$ cat src/rtl/ibuf_pin_conditioner.sv
// ibuf_pin_conditioner: synchronise, debounce and edge-detect asynchronous board pins.
// Optional sticky edge flags on evt_o when PIN_COND_EVT_LATCH_EN is defined.
module ibuf_pin_conditioner #(
  parameter int                WIDTH          = 4,
  parameter int                SYNC_STAGES    = 2,
  parameter int                DEBOUNCE_TICKS = 8,
  parameter logic [WIDTH-1:0]  RESET_VAL      = '0
) (
  input  logic             clk_i,
  input  logic             rstn_i,
  input  logic [WIDTH-1:0] pin_i,
  input  logic             tick_i,
  output logic [WIDTH-1:0] pin_o,
  output logic [WIDTH-1:0] rise_o,
  output logic [WIDTH-1:0] fall_o,
  output logic [WIDTH-1:0] evt_o,
  input  logic [WIDTH-1:0] evt_clr_i
);
  logic [WIDTH-1:0] sync_q [SYNC_STAGES];
  logic [WIDTH-1:0] sync;
  logic [WIDTH-1:0] pin_q, pin_d, rise_q, fall_q;
  logic             unused;
  assign unused = &{1'b0, tick_i, evt_clr_i};
  always_ff @(posedge clk_i or negedge rstn_i)
    if (!rstn_i) begin
      for (int k = 0; k < SYNC_STAGES; k++) sync_q[k] <= RESET_VAL;
    end else begin
      sync_q[0] <= pin_i;
      for (int k = 1; k < SYNC_STAGES; k++) sync_q[k] <= sync_q[k-1];
    end
  assign sync = sync_q[SYNC_STAGES-1];
  generate
    if (DEBOUNCE_TICKS == 0) begin : g_bypass
      always_ff @(posedge clk_i or negedge rstn_i)
        if (!rstn_i) pin_q <= RESET_VAL;
        else         pin_q <= sync;
    end else begin : g_deb
      localparam int CW = $clog2(DEBOUNCE_TICKS + 1);
      localparam logic [CW-1:0] LAST = CW'(DEBOUNCE_TICKS - 1);
      for (genvar i = 0; i < WIDTH; i++) begin : g_bit
        logic [CW-1:0] cnt_q;
        logic          stable_q;
        // a disagreeing level must survive DEBOUNCE_TICKS ticks in a row; any agreement restarts it
        always_ff @(posedge clk_i or negedge rstn_i)
          if (!rstn_i) begin
            cnt_q    <= '0;
            stable_q <= RESET_VAL[i];
          end else if (sync[i] == stable_q) begin
            cnt_q <= '0;
          end else if (tick_i) begin
            if (cnt_q == LAST) begin
              stable_q <= sync[i];
              cnt_q    <= '0;
            end else begin
              cnt_q <= cnt_q + 1'b1;
            end
          end
        assign pin_q[i] = stable_q;
      end
    end
  endgenerate
  // pin_d resets with pin_q so neither reset nor release produces a pulse
  always_ff @(posedge clk_i or negedge rstn_i)
    if (!rstn_i) begin
      pin_d  <= RESET_VAL;
      rise_q <= '0;
      fall_q <= '0;
    end else begin
      pin_d  <= pin_q;
      rise_q <= pin_q & ~pin_d;
      fall_q <= ~pin_q & pin_d;
    end
  assign pin_o  = pin_q;
  assign rise_o = rise_q;
  assign fall_o = fall_q;
`ifdef PIN_COND_EVT_LATCH_EN
  logic [WIDTH-1:0] evt_q;
  always_ff @(posedge clk_i or negedge rstn_i)
    if (!rstn_i) evt_q <= '0;
    else         evt_q <= (evt_q & ~evt_clr_i) | rise_q | fall_q;
  assign evt_o = evt_q;
`else
  assign evt_o = '0;
`endif
endmodule
$ cat config.mk
export PLATFORM = asap7
export DESIGN_NAME = ibuf_pin_conditioner
export DESIGN_NICKNAME = d
export VERILOG_FILES = /design/src/rtl/ibuf_pin_conditioner.sv
export SDC_FILE = /design/constraint.sdc
export NUM_CORES = 1
export LEC_CHECK = 0
export BUFFER_PORTS_ARGS = -buffer_cell BUFx2_ASAP7_75t_R
export CAP_MARGIN = 0
export CORE_MARGIN = 1.5
export CORE_UTILIZATION = 40
export CORNER = TC
export CTS_CLUSTER_DIAMETER = 8
export DETAILED_ROUTE_END_ITERATION = 12
export PLACE_DENSITY_LB_ADDON = 0.12
export SETUP_SLACK_MARGIN = 40.0
export SLEW_MARGIN = 20
export SYNTH_ARGS = -nofsm -noshare
export SYNTH_HDL_FRONTEND = slang
export SYNTH_SLANG_ARGS = --single-unit
export TNS_END_PERCENT = 50
$ cat constraint.sdc
# times in ps, capacitances in fF
create_clock -name clk_i -period 270 [get_ports clk_i]
set_input_delay 54 -clock clk_i [delete_from_list [all_inputs] [get_ports clk_i]]
set_output_delay 54 -clock clk_i [all_outputs]
set_load 1 [all_outputs]
Word-level counts from Yosys, hierarchy flattened --
Cells that the tools add are included.
Cells by class: add/subtract/negate cells 4, equality and inequality tests 8, mux-type cells 12, bitwise operators 8, reduce and logical (&&, ||, !) cells 8
Operator list (count):
- $mux W4 | 12
- $add A4 B1 Y4 const B | 4
- $eq A4 B3 Y1 const B | 4
- $reduce_and A3 Y1 | 4
- $and A4 B4 Y4 | 2
- $not A4 Y4 | 2
- $reduce_bool A2 Y1 | 4
- $eq A1 B1 Y1 | 4
- $not A1 Y1 | 4
Storage, ports and cells: register bits after elaboration 40, input port bits 11

Logic depth before layout (Yosys ltp) --
Gate-level depths: netlist of the first run.
word-level depth 4, mapped depth 5, mapped depth without buffers 3

Least setup slack after synthesis of the first run --
OpenSTA, ideal clock, no wires.
kind input to register, from in tick_i, to reg g_deb.g_bit[0].stable_q, setup time 24.7 ps, arrival 153.0 ps, data required time 245.3 ps, path slack 92.2 ps, stages on the path 5, path buffers 2, cells stage by stage BUFx12f > INVx8 > BUFx12f > OR5x1 > AOI21x1
On the way: cells in the longest elaborated chain, start to end 1
RTL lines:
- from (decl) | RTL line 12 | input logic tick_i,
- $reduce_and A3 Y1 (no line)
- to (signal assigned) | RTL line 47 | stable_q <= RESET_VAL[i];
- to (signal assigned) | RTL line 52 | stable_q <= sync[i];
- to (decl) | RTL line 42 | logic stable_q;
No other way between the ends. A chain may end at the register's enable or synchronous reset.

Worst setup path after layout of the first run --
from reg g_deb.g_bit[1].stable_q, to out pin_o[1]
RTL lines:
- from (decl) | RTL line 42
- from (signal assigned) | RTL line 47
- from (signal assigned) | RTL line 52
- to (decl) | RTL line 13 | output logic [WIDTH-1:0] pin_o,
No word-level cell between the ends.

==> impl_metrics.env, run 1 <==
export IMPL_drv_slew=0
export IMPL_grt_max_degree=41
export IMPL_cts_sinks=40
export IMPL_die_x_um=10.9
export IMPL_track_usage_pct=3.82
export IMPL_synth_commonest_cells="40 x DFFASRHQNx1, 32 x INVx1, 12 x AND3x1"
export IMPL_wire_per_inst_um=1.29
export IMPL_avgSynthCellArea_um2=0.168
export IMPL_cts_buffers=5
export IMPL_fin_area_um2=30.2
export IMPL_critical_path_class="flop to primary output"
export IMPL_tightest_slew_ps=170
export IMPL_first_global_vias=1350
export IMPL_hp_class="primary input to flop"
export IMPL_antenna_left=0
export IMPL_synth_top_area_cell="DFFASRHQNx1"
export IMPL_gp_congestion=0.541
export IMPL_synth_flop_cell="DFFASRHQNx1"
export IMPL_critPathArrivalTime_ps=170
export IMPL_hold_viol=0
export IMPL_ys_types=20
export IMPL_p_seq_share_pct=50.9
export IMPL_via_per_inst=5.35
export IMPL_status="completed"
export IMPL_yosysWarnings=1
export IMPL_initial_core_util_pct=42.2
export IMPL_p_sw_mw=0.0764
export IMPL_std_cell_rows=28
export IMPL_dp_hpwl_um=260
export IMPL_ff_latch_area_um2=15.2
export IMPL_ys_seq_area_share_pct=60.3
export IMPL_numPortBuffers=18
export IMPL_drive_gt1_share_pct=25.6
export IMPL_nNetsFinal=226
export IMPL_syn2layout_area_growth_pct=20.0
export IMPL_async_reset_ff_share_pct=100
export IMPL_wirelength_um=350
export IMPL_maxSlewHeadroom_pct=47.0
export IMPL_rrSetupSlack_ps=96
export IMPL_grt_overflow=0
export IMPL_multiInputGateArea_um2=7.17
export IMPL_cp_start_kind="flop"
export IMPL_grt_pass1_wl_um=601
export IMPL_ir_worst_vdd_uv=2200
export IMPL_path_clk_slew_ps=33
export IMPL_crit_fanout=4
export IMPL_yosysMostFrequentCell="DFFASRHQNx1"
export IMPL_timing_final_crit_share_pct=82.8
export IMPL_synthCells=150
export IMPL_fin_hold_ws_ps=13.4
export IMPL_clock_latency_ps=52
export IMPL_fill_cells=301
export IMPL_ys_top_cells_by_area="DFFASRHQNx1 60%, INVx1 5.6%, AND3x1 4.2%, AO31x2 3.7%, AND2x2 2.8%"
export IMPL_comb_power_share_pct=12.1
export IMPL_power_leakage_nw=18.6
export IMPL_cts_tree="built"
export IMPL_fmax_mhz=4470
export IMPL_synth_seq_cells=40
export IMPL_power_density_mw_per_mm2=8580
export IMPL_internal_power_mw=0.183
export IMPL_first_iter_violations=31
export IMPL_p_clk_share_pct=37.0
export IMPL_fp_dieH_um=10.9
export IMPL_cts_repair_resize_count=0
export IMPL_skew_ps=4.44
export IMPL_vias=1450
export IMPL_antenna_cells=0
export IMPL_setup_violations=0
export IMPL_cp_end_kind="primary output"
export IMPL_cts_root_buf="BUFx2"
export IMPL_ioPinCount=27
export IMPL_maxCapViolCount=0
export IMPL_dr_pass1_iters=4
export IMPL_die_area_um2=119
export IMPL_switching_share_pct=29.5
export IMPL_clk_path_buf_depth=2
export IMPL_syn_cell_area_um2=25.2
export IMPL_yosysTopAreaCellShare_pct=60.3
export IMPL_postPlaceCellArea_um2=28.8
export IMPL_required_ps=216
export IMPL_htreeDepth=2
export IMPL_drc=0
export IMPL_finalCriticalPeriod_ps=224
export IMPL_core_area_um2=59.6
export IMPL_rsz0062_at_grt="true"
export IMPL_finalSetupTns_ps=0
==> per-stage QoR <==
stage / cells / power (mW) / utilization [%] / setup WS [ps]
floorplan: 192 / 0.162 / - / 92.2
global placement: 256 / 0.165 / 48.4 / 77.8
detailed placement: 256 / 0.166 / 48.4 / 70.5
CTS: 269 / 0.261 / 50.4 / 32.6
global route: 271 / 0.269 / 50.7 / 34.1
finish: 271 / 0.259 / 50.7 / 46.4
==> cells in the final DEF, fill, tap and decap left out <==
master / n
AOI21x1: 4
BUFx2: 27
NOR2x1: 8
OR4x1: 4
DFFASRHQNx1: 40
AO21x1: 4
TIELOx1: 4
BUFx8: 2
INVx8: 1
BUFx3: 5
AND2x2: 8
AO31x2: 4
TIEHIx1: 40
AND3x1: 12
XOR2x2: 4
OR3x1: 4
OR5x1: 4
INVx1: 32
XNOR2x2: 4
AND5x1: 4
==> sequential cells by signal, indices dropped and copies added, names as in the netlist <==
signal and flops:
g_deb.g_bit.stable_q 4, pin_d 4, rise_o 4, sync_q 4
g_deb.g_bit.cnt_q 16, fall_o 4, sync 4
==> final timing paths <==
path / startpoint / endpoint / cells past startpoint
setup / recovery: g_deb.g_bit[1].stable_q / pin_o[1] / 2
hold / removal: pin_i[3] / sync_q[7] / 2
setup reg to reg: g_deb.g_bit[0].stable_q / g_deb.g_bit[0].cnt_q[3] / 3
hold reg to reg: sync_q[5] / sync[1] / 1
max in group asynchronous: rstn_i / fall_o[3] / 1
min in group asynchronous: rstn_i / rise_o[1] / 1
==> final cells by class <==
type / instances / share of cell area [%]
flip-flops and latches: 40 / 50.2
multi-input cells: 64 / 23.8
repair buffers: 27 / 6.76
tie cells: 44 / 6.37
well taps: 56 / 5.41
inverters: 33 / 5.12
clock buffers: 7 / 2.37
==> power by group through the flow <==
stage | clock network, mW | registers [mW] | logic (mW)
finish | 0.0958 | 0.132 | 0.0313
global route | 0.103 | 0.132 | 0.0335
CTS | 0.0982 | 0.132 | 0.0312
detailed placement | 0 | 0.136 | 0.0300
global placement | 0 | 0.136 | 0.0293
floorplan | 0 | 0.135 | 0.0265
==> critical path, stage by stage (launching register included) <==
cell and delay [ps]:
DFFASRHQNx1 67, INVx1 25, BUFx2 25
==> kinds of logic after synthesis <==
kind of cell / synth area share (%)
XOR/XNOR: 5.10
flip-flops: 60.3
other: 0.348
AND/OR/NAND/NOR: 16.5
AO/OA/AOI/OAI: 6.95
buffers and inverters: 10.9
==> metal layers <==
metal | wire [µm] | share of wire, % | GRT usage (%)
M2 | 124 | 35 | 7.35
M3 | 180 | 51 | 7.83
M4 | 26 | 7.4 | 1.75
M5 | 18 | 5.1 | 1.74
M6 | 0 | 0 | 0
M7 | 0 | 0 | 0
==> repair_timing <==
item                       CTS  global route
setup buffers                2             2
pin swaps                    0             0
hold buffers                 4             0
hold endpoints to repair     4             0
setup endpoints to repair    4             4
Note: power is estimated with default switching activity, not from simulation.
==> run 2, diff against run 1 <==
==> constraint.sdc (replaced) <==
# times in ps, capacitances in fF
create_clock -name clk_i -period 200 [get_ports clk_i]
set_input_delay 40 -clock clk_i [delete_from_list [all_inputs] [get_ports clk_i]]
set_output_delay 40 -clock clk_i [all_outputs]
set_load 1 [all_outputs]
==> impl_metrics.env, run 2 (synthesized netlist as in run 1, its figures left out) <==
export IMPL_status="completed"
export IMPL_finalCriticalPeriod_ps=199
export IMPL_drc=0
export IMPL_cp_start_kind="flop"
export IMPL_busiest_layer="M3"
export IMPL_skew_ps=6.05
export IMPL_ioPinCount=27
export IMPL_path_clk_slew_ps=39
export IMPL_nNetsFinal=241
export IMPL_track_usage_pct=4.03
export IMPL_power_density_mw_per_mm2=11300
export IMPL_ir_worst_vdd_uv=2940
export IMPL_crit_fanout=2
export IMPL_fmax_mhz=5020
export IMPL_grt_use_m2_pct=7.38
export IMPL_clk_path_buf_depth=2
export IMPL_antenna_cells=0
export IMPL_dp_slack_ps=17.5
export IMPL_cpPeakStageDelay_ps=73
export IMPL_first_iter_violations=29
export IMPL_vias=1545
export IMPL_grt_overflow=0
export IMPL_htreeDepth=2
export IMPL_timing_final_crit_share_pct=99.6
export IMPL_hp_class="primary input to async pin"
export IMPL_first_global_vias=1495
export IMPL_cts_root_buf="BUFx2"
export IMPL_core_area_um2=59.6
export IMPL_wirelength_um=382
export IMPL_drv_slew=0
export IMPL_initial_core_util_pct=42.2
export IMPL_setup_ws_ps=0.868
export IMPL_cp_cell_sequence="INVx2 > BUFx3"
export IMPL_dr_pass1_iters=4
export IMPL_tightest_slew_ps=85.5
export IMPL_drive_gt1_share_pct=33.3
export IMPL_std_cell_rows=28
export IMPL_cp_end_kind="primary output"
export IMPL_cts_buffers=5
export IMPL_dp_cells=257
export IMPL_dp_hpwl_um=257
export IMPL_top_register="g_deb.g_bit.cnt_q"
export IMPL_gp_congestion=0.547
export IMPL_setup_violations=0
export IMPL_postPlaceCellArea_um2=29.0
export IMPL_syn2layout_area_growth_pct=26.5
export IMPL_rsz0062_at_grt="true"
export IMPL_largest_reg_flops=16
export IMPL_use_m3_pct=8.90
export IMPL_crit_start="g_deb.g_bit[1].stable_q"
export IMPL_final_cells=287
export IMPL_critical_path_class="flop to primary output"
export IMPL_via_per_inst=5.38
export IMPL_maxSlewHeadroom_pct=73.3
export IMPL_layout_common_cells="40 x DFFASRHQNx1, 40 x TIEHIx1, 26 x INVx1, 26 x BUFx3, 20 x BUFx2"
export IMPL_fin_area_um2=31.8
export IMPL_grt_max_degree=24
export IMPL_hold_viol=0
export IMPL_grt_pass1_wl_um=633
export IMPL_die_area_um2=119
export IMPL_cts_tree="built"
export IMPL_slowest_stage="DFFASRHQNx1"
export IMPL_cts_sinks=40
export IMPL_critPathArrivalTime_ps=159
export IMPL_r2r_start="g_deb.g_bit[1].stable_q"
export IMPL_required_ps=160
export IMPL_grt_use_m4_pct=1.49
export IMPL_die_x_um=10.9
export IMPL_numPortBuffers=18
export IMPL_cpLargestDelayFamily="flip-flops"
export IMPL_power_leakage_nw=22.2
export IMPL_fill_cells=308
export IMPL_antenna_left=0
export IMPL_wire_per_inst_um=1.33
export IMPL_fp_dieH_um=10.9
export IMPL_maxCapViolCount=0
export IMPL_clock_latency_ps=54
export IMPL_fin_hold_ws_ps=0.606
export IMPL_crit_buf_inv=2
-- run 2: cell types whose count changed in the layout (fill, tap and decap cells not counted), sizes merged --
cell	delta
INV	+1
BUF	+15
-- run 2: report_power, final --
group	total [mW]	internal (mW)	switching, mW
logic	0.0462	0.0207	0.0255
clock network	0.137	0.0610	0.0758
registers	0.178	0.169	0.00867
-- run 2: metrics by stage --
stage	util, %	power (mW)	setup TNS [ps]
after floorplan	-	0.218	0
after global routing	53.4	0.374	-16.0
final	53.4	0.361	0
after global placement	48.6	0.224	0
after detailed placement	48.6	0.225	0
after CTS	52.8	0.363	-1.54
-- run 2: timing repair --
item                                   in CTS  in global routing
gates cloned                                0                  0
setup endpoints to repair                  28                 32
hold buffers                                9                  0
resized for setup                          18                  0
endpoints found under the hold margin      21                  0
setup buffers                               9                  4
pin swaps                                  28                 26
-- run 2: worst paths after layout --
kind                            cells after the start  slack [ps]                       to
worst max-delay path                                2         0.9                 pin_o[1]
worst min-delay path                                2         0.6                rise_o[1]
worst max register to register                      3          23  g_deb.g_bit[1].cnt_q[3]
worst min register to register                      1          42                  sync[0]
max in group asynchronous                           3         123  g_deb.g_bit[3].cnt_q[3]
min in group clk_i                                  3          12                sync_q[5]
-- run 2: area by class of cell --
| type | instances | area [µm²] | area share [%] |
|---|---|---|---|
| Clock inverter | 1 | 0.0729 | 0.229 |
| Sequential cell | 40 | 15.2 | 47.6 |
| Clock buffer | 7 | 0.714 | 2.24 |
| Multi-Input combinational cell | 64 | 7.17 | 22.5 |
| Tap cell | 56 | 1.63 | 5.13 |
| Inverter | 33 | 1.63 | 5.13 |
| Tie cell | 44 | 1.92 | 6.05 |
| Timing Repair Buffer | 42 | 3.51 | 11.0 |
-- run 2: per-layer routing --
| layer | vias up | wire, µm |
|---|---|---|
| M1 | 583 | - |
| M7 | - | 0 |
| M5 | 0 | 16 |
| M2 | 863 | 125 |
| M3 | 75 | 215 |
| M6 | 0 | 0 |
| M4 | 24 | 24 |
==> run 3, diff against run 2 <==
--- a/config.mk
+++ b/config.mk
@@ -12,9 +12,8 @@
 export CORNER = TC
 export CTS_CLUSTER_DIAMETER = 8
 export DETAILED_ROUTE_END_ITERATION = 12
-export PLACE_DENSITY_LB_ADDON = 0.12
+export PLACE_DENSITY_LB_ADDON = 0.15
 export SETUP_SLACK_MARGIN = 40.0
-export SLEW_MARGIN = 20
 export SYNTH_ARGS = -nofsm -noshare
 export SYNTH_HDL_FRONTEND = slang
 export SYNTH_SLANG_ARGS = --single-unit
==> impl_metrics.env, run 3 (synthesized netlist as in run 1, its figures left out) <==
export IMPL_clk_path_buf_depth=2
export IMPL_rsz0062_at_grt="true"
export IMPL_path_clk_slew_ps=36
export IMPL_via_per_inst=5.24
export IMPL_cts_tree="built"
export IMPL_wire_per_inst_um=1.31
export IMPL_largest_reg_flops=16
export IMPL_drv_slew=0
export IMPL_power_density_mw_per_mm2=12000
export IMPL_std_cell_rows=28
export IMPL_antenna_cells=0
export IMPL_fp_dieH_um=10.9
export IMPL_postPlaceCellArea_um2=29.0
export IMPL_drive_gt1_share_pct=34.5
export IMPL_critPathArrivalTime_ps=158
export IMPL_wl_m4_um=27
export IMPL_setup_violations=0
export IMPL_ir_worst_vdd_uv=2790
export IMPL_critical_path_class="flop to primary output"
export IMPL_final_cells=288
export IMPL_finish_utilization_pct=53.9
export IMPL_core_area_um2=59.6
export IMPL_cts_sinks=40
export IMPL_wl_m2_um=139
export IMPL_dr_pass1_iters=4
export IMPL_fin_hold_ws_ps=13.8
export IMPL_numPortBuffers=18
export IMPL_finalCriticalPeriod_ps=198
export IMPL_die_area_um2=119
export IMPL_ioPinCount=27
export IMPL_grt_overflow=0
export IMPL_timing_final_crit_share_pct=99.0
export IMPL_wirelength_um=376
export IMPL_fin_area_um2=32.1
export IMPL_dp_cells=257
export IMPL_fmax_mhz=5050
export IMPL_switching_share_pct=28.6
export IMPL_htreeDepth=2
export IMPL_cp_start_kind="flop"
export IMPL_gp_congestion=0.519
export IMPL_grt_pass1_wl_um=615
export IMPL_cp_end_kind="primary output"
export IMPL_grt_max_degree=26
export IMPL_track_usage_pct=3.93
export IMPL_p_sw_mw=0.110
export IMPL_syn2layout_area_growth_pct=27.8
export IMPL_top_register="g_deb.g_bit.cnt_q"
export IMPL_dp_hpwl_um=277
export IMPL_first_global_vias=1439
export IMPL_p_seq_share_pct=46.5
export IMPL_r2r_start="g_deb.g_bit[3].stable_q"
export IMPL_required_ps=160
export IMPL_status="completed"
export IMPL_tightest_slew_ps=71.1
export IMPL_hold_path_startpoint="pin_i[1]"
export IMPL_clock_latency_ps=53
export IMPL_fill_cells=310
export IMPL_crit_fanout=2
export IMPL_maxCapViolCount=0
export IMPL_comb_power_share_pct=12.2
export IMPL_hp_class="primary input to flop"
export IMPL_cts_root_buf="BUFx2"
export IMPL_die_x_um=10.9
export IMPL_layout_common_cells="40 x DFFASRHQNx1, 40 x TIEHIx1, 25 x BUFx3"
export IMPL_vias=1510
export IMPL_crit_start="g_deb.g_bit[1].stable_q"
export IMPL_antenna_left=0
export IMPL_drc=0
export IMPL_initial_core_util_pct=42.2
export IMPL_hold_viol=0
export IMPL_wl_m3_um=193
export IMPL_internal_power_mw=0.275
export IMPL_p_clk_share_pct=41.3
export IMPL_cts_buffers=5
export IMPL_nNetsFinal=242
export IMPL_maxSlewHeadroom_pct=77.8
export IMPL_skew_ps=3.98
export IMPL_power_leakage_nw=22.8
export IMPL_first_iter_violations=25
[run 3: metal layers]
| layer | track usage (%) | share of wire, % | up-vias |
|---|---|---|---|
| M5 | 1.74 | 4.3 | 0 |
| M1 | - | - | 585 |
| M7 | 0 | 0 | - |
| M2 | 7.95 | 37 | 835 |
| M6 | 0 | 0 | 0 |
| M4 | 1.65 | 7.2 | 17 |
| M3 | 7.86 | 51 | 73 |
[run 3: critical path, stage by stage, from the launching register on]
cell,delay (ps)
DFFASRHQNx1,72
INVx2,14
BUFx3,18
[run 3: through the flow]
step                      worst slack, ps  TNS (ps)  power (mW)
after floorplan                      37.9         0       0.218
after global placement               21.5         0       0.224
after detailed placement             17.1         0       0.225
after CTS                          -0.701    -0.701       0.385
after global routing                -5.75     -18.4       0.396
final                                2.08         0       0.384
[run 3: cell type report]
class | count | area [µm²] | area share (%)
Multi-Input combinational cell | 64 | 7.17 | 22.3
Timing Repair Buffer | 43 | 3.65 | 11.3
Sequential cell | 40 | 15.2 | 47.2
Inverter | 33 | 1.66 | 5.17
Clock buffer | 8 | 0.948 | 2.95
Tap cell | 56 | 1.63 | 5.08
Tie cell | 44 | 1.92 | 5.99
[run 3: power groups by stage]
stage	Sequential [mW]	Clock, mW	Combinational, mW
6_report	0.179	0.159	0.0467
5_1_grt	0.179	0.168	0.0495
4_1_cts	0.178	0.161	0.0459
3_5_place_dp	0.184	0	0.0414
3_3_place_gp	0.183	0	0.0405
2_1_floorplan	0.183	0	0.0357
[run 3: timing repair]
| item | CTS | global route |
|---|---|---|
| hold buffers | 9 | 1 |
| cloned | 0 | 0 |
| setup buffers | 9 | 4 |
| endpoints found under the hold margin | 19 | 4 |
| pin swaps | 27 | 23 |
| resized for setup | 20 | 1 |
| setup endpoints to repair | 30 | 32 |
[run 3: path summary, 6_finish.rpt]
check / endpoint / slack (ps) / depth (start not counted)
setup / recovery: pin_o[1] / 2 / 2
hold / removal: sync_q[5] / 14 / 3
setup reg to reg: g_deb.g_bit[3].cnt_q[3] / 7 / 4
hold reg to reg: sync[3] / 45 / 1
max in group asynchronous: sync[3] / 113 / 4
min in group asynchronous: fall_o[1] / 16 / 3
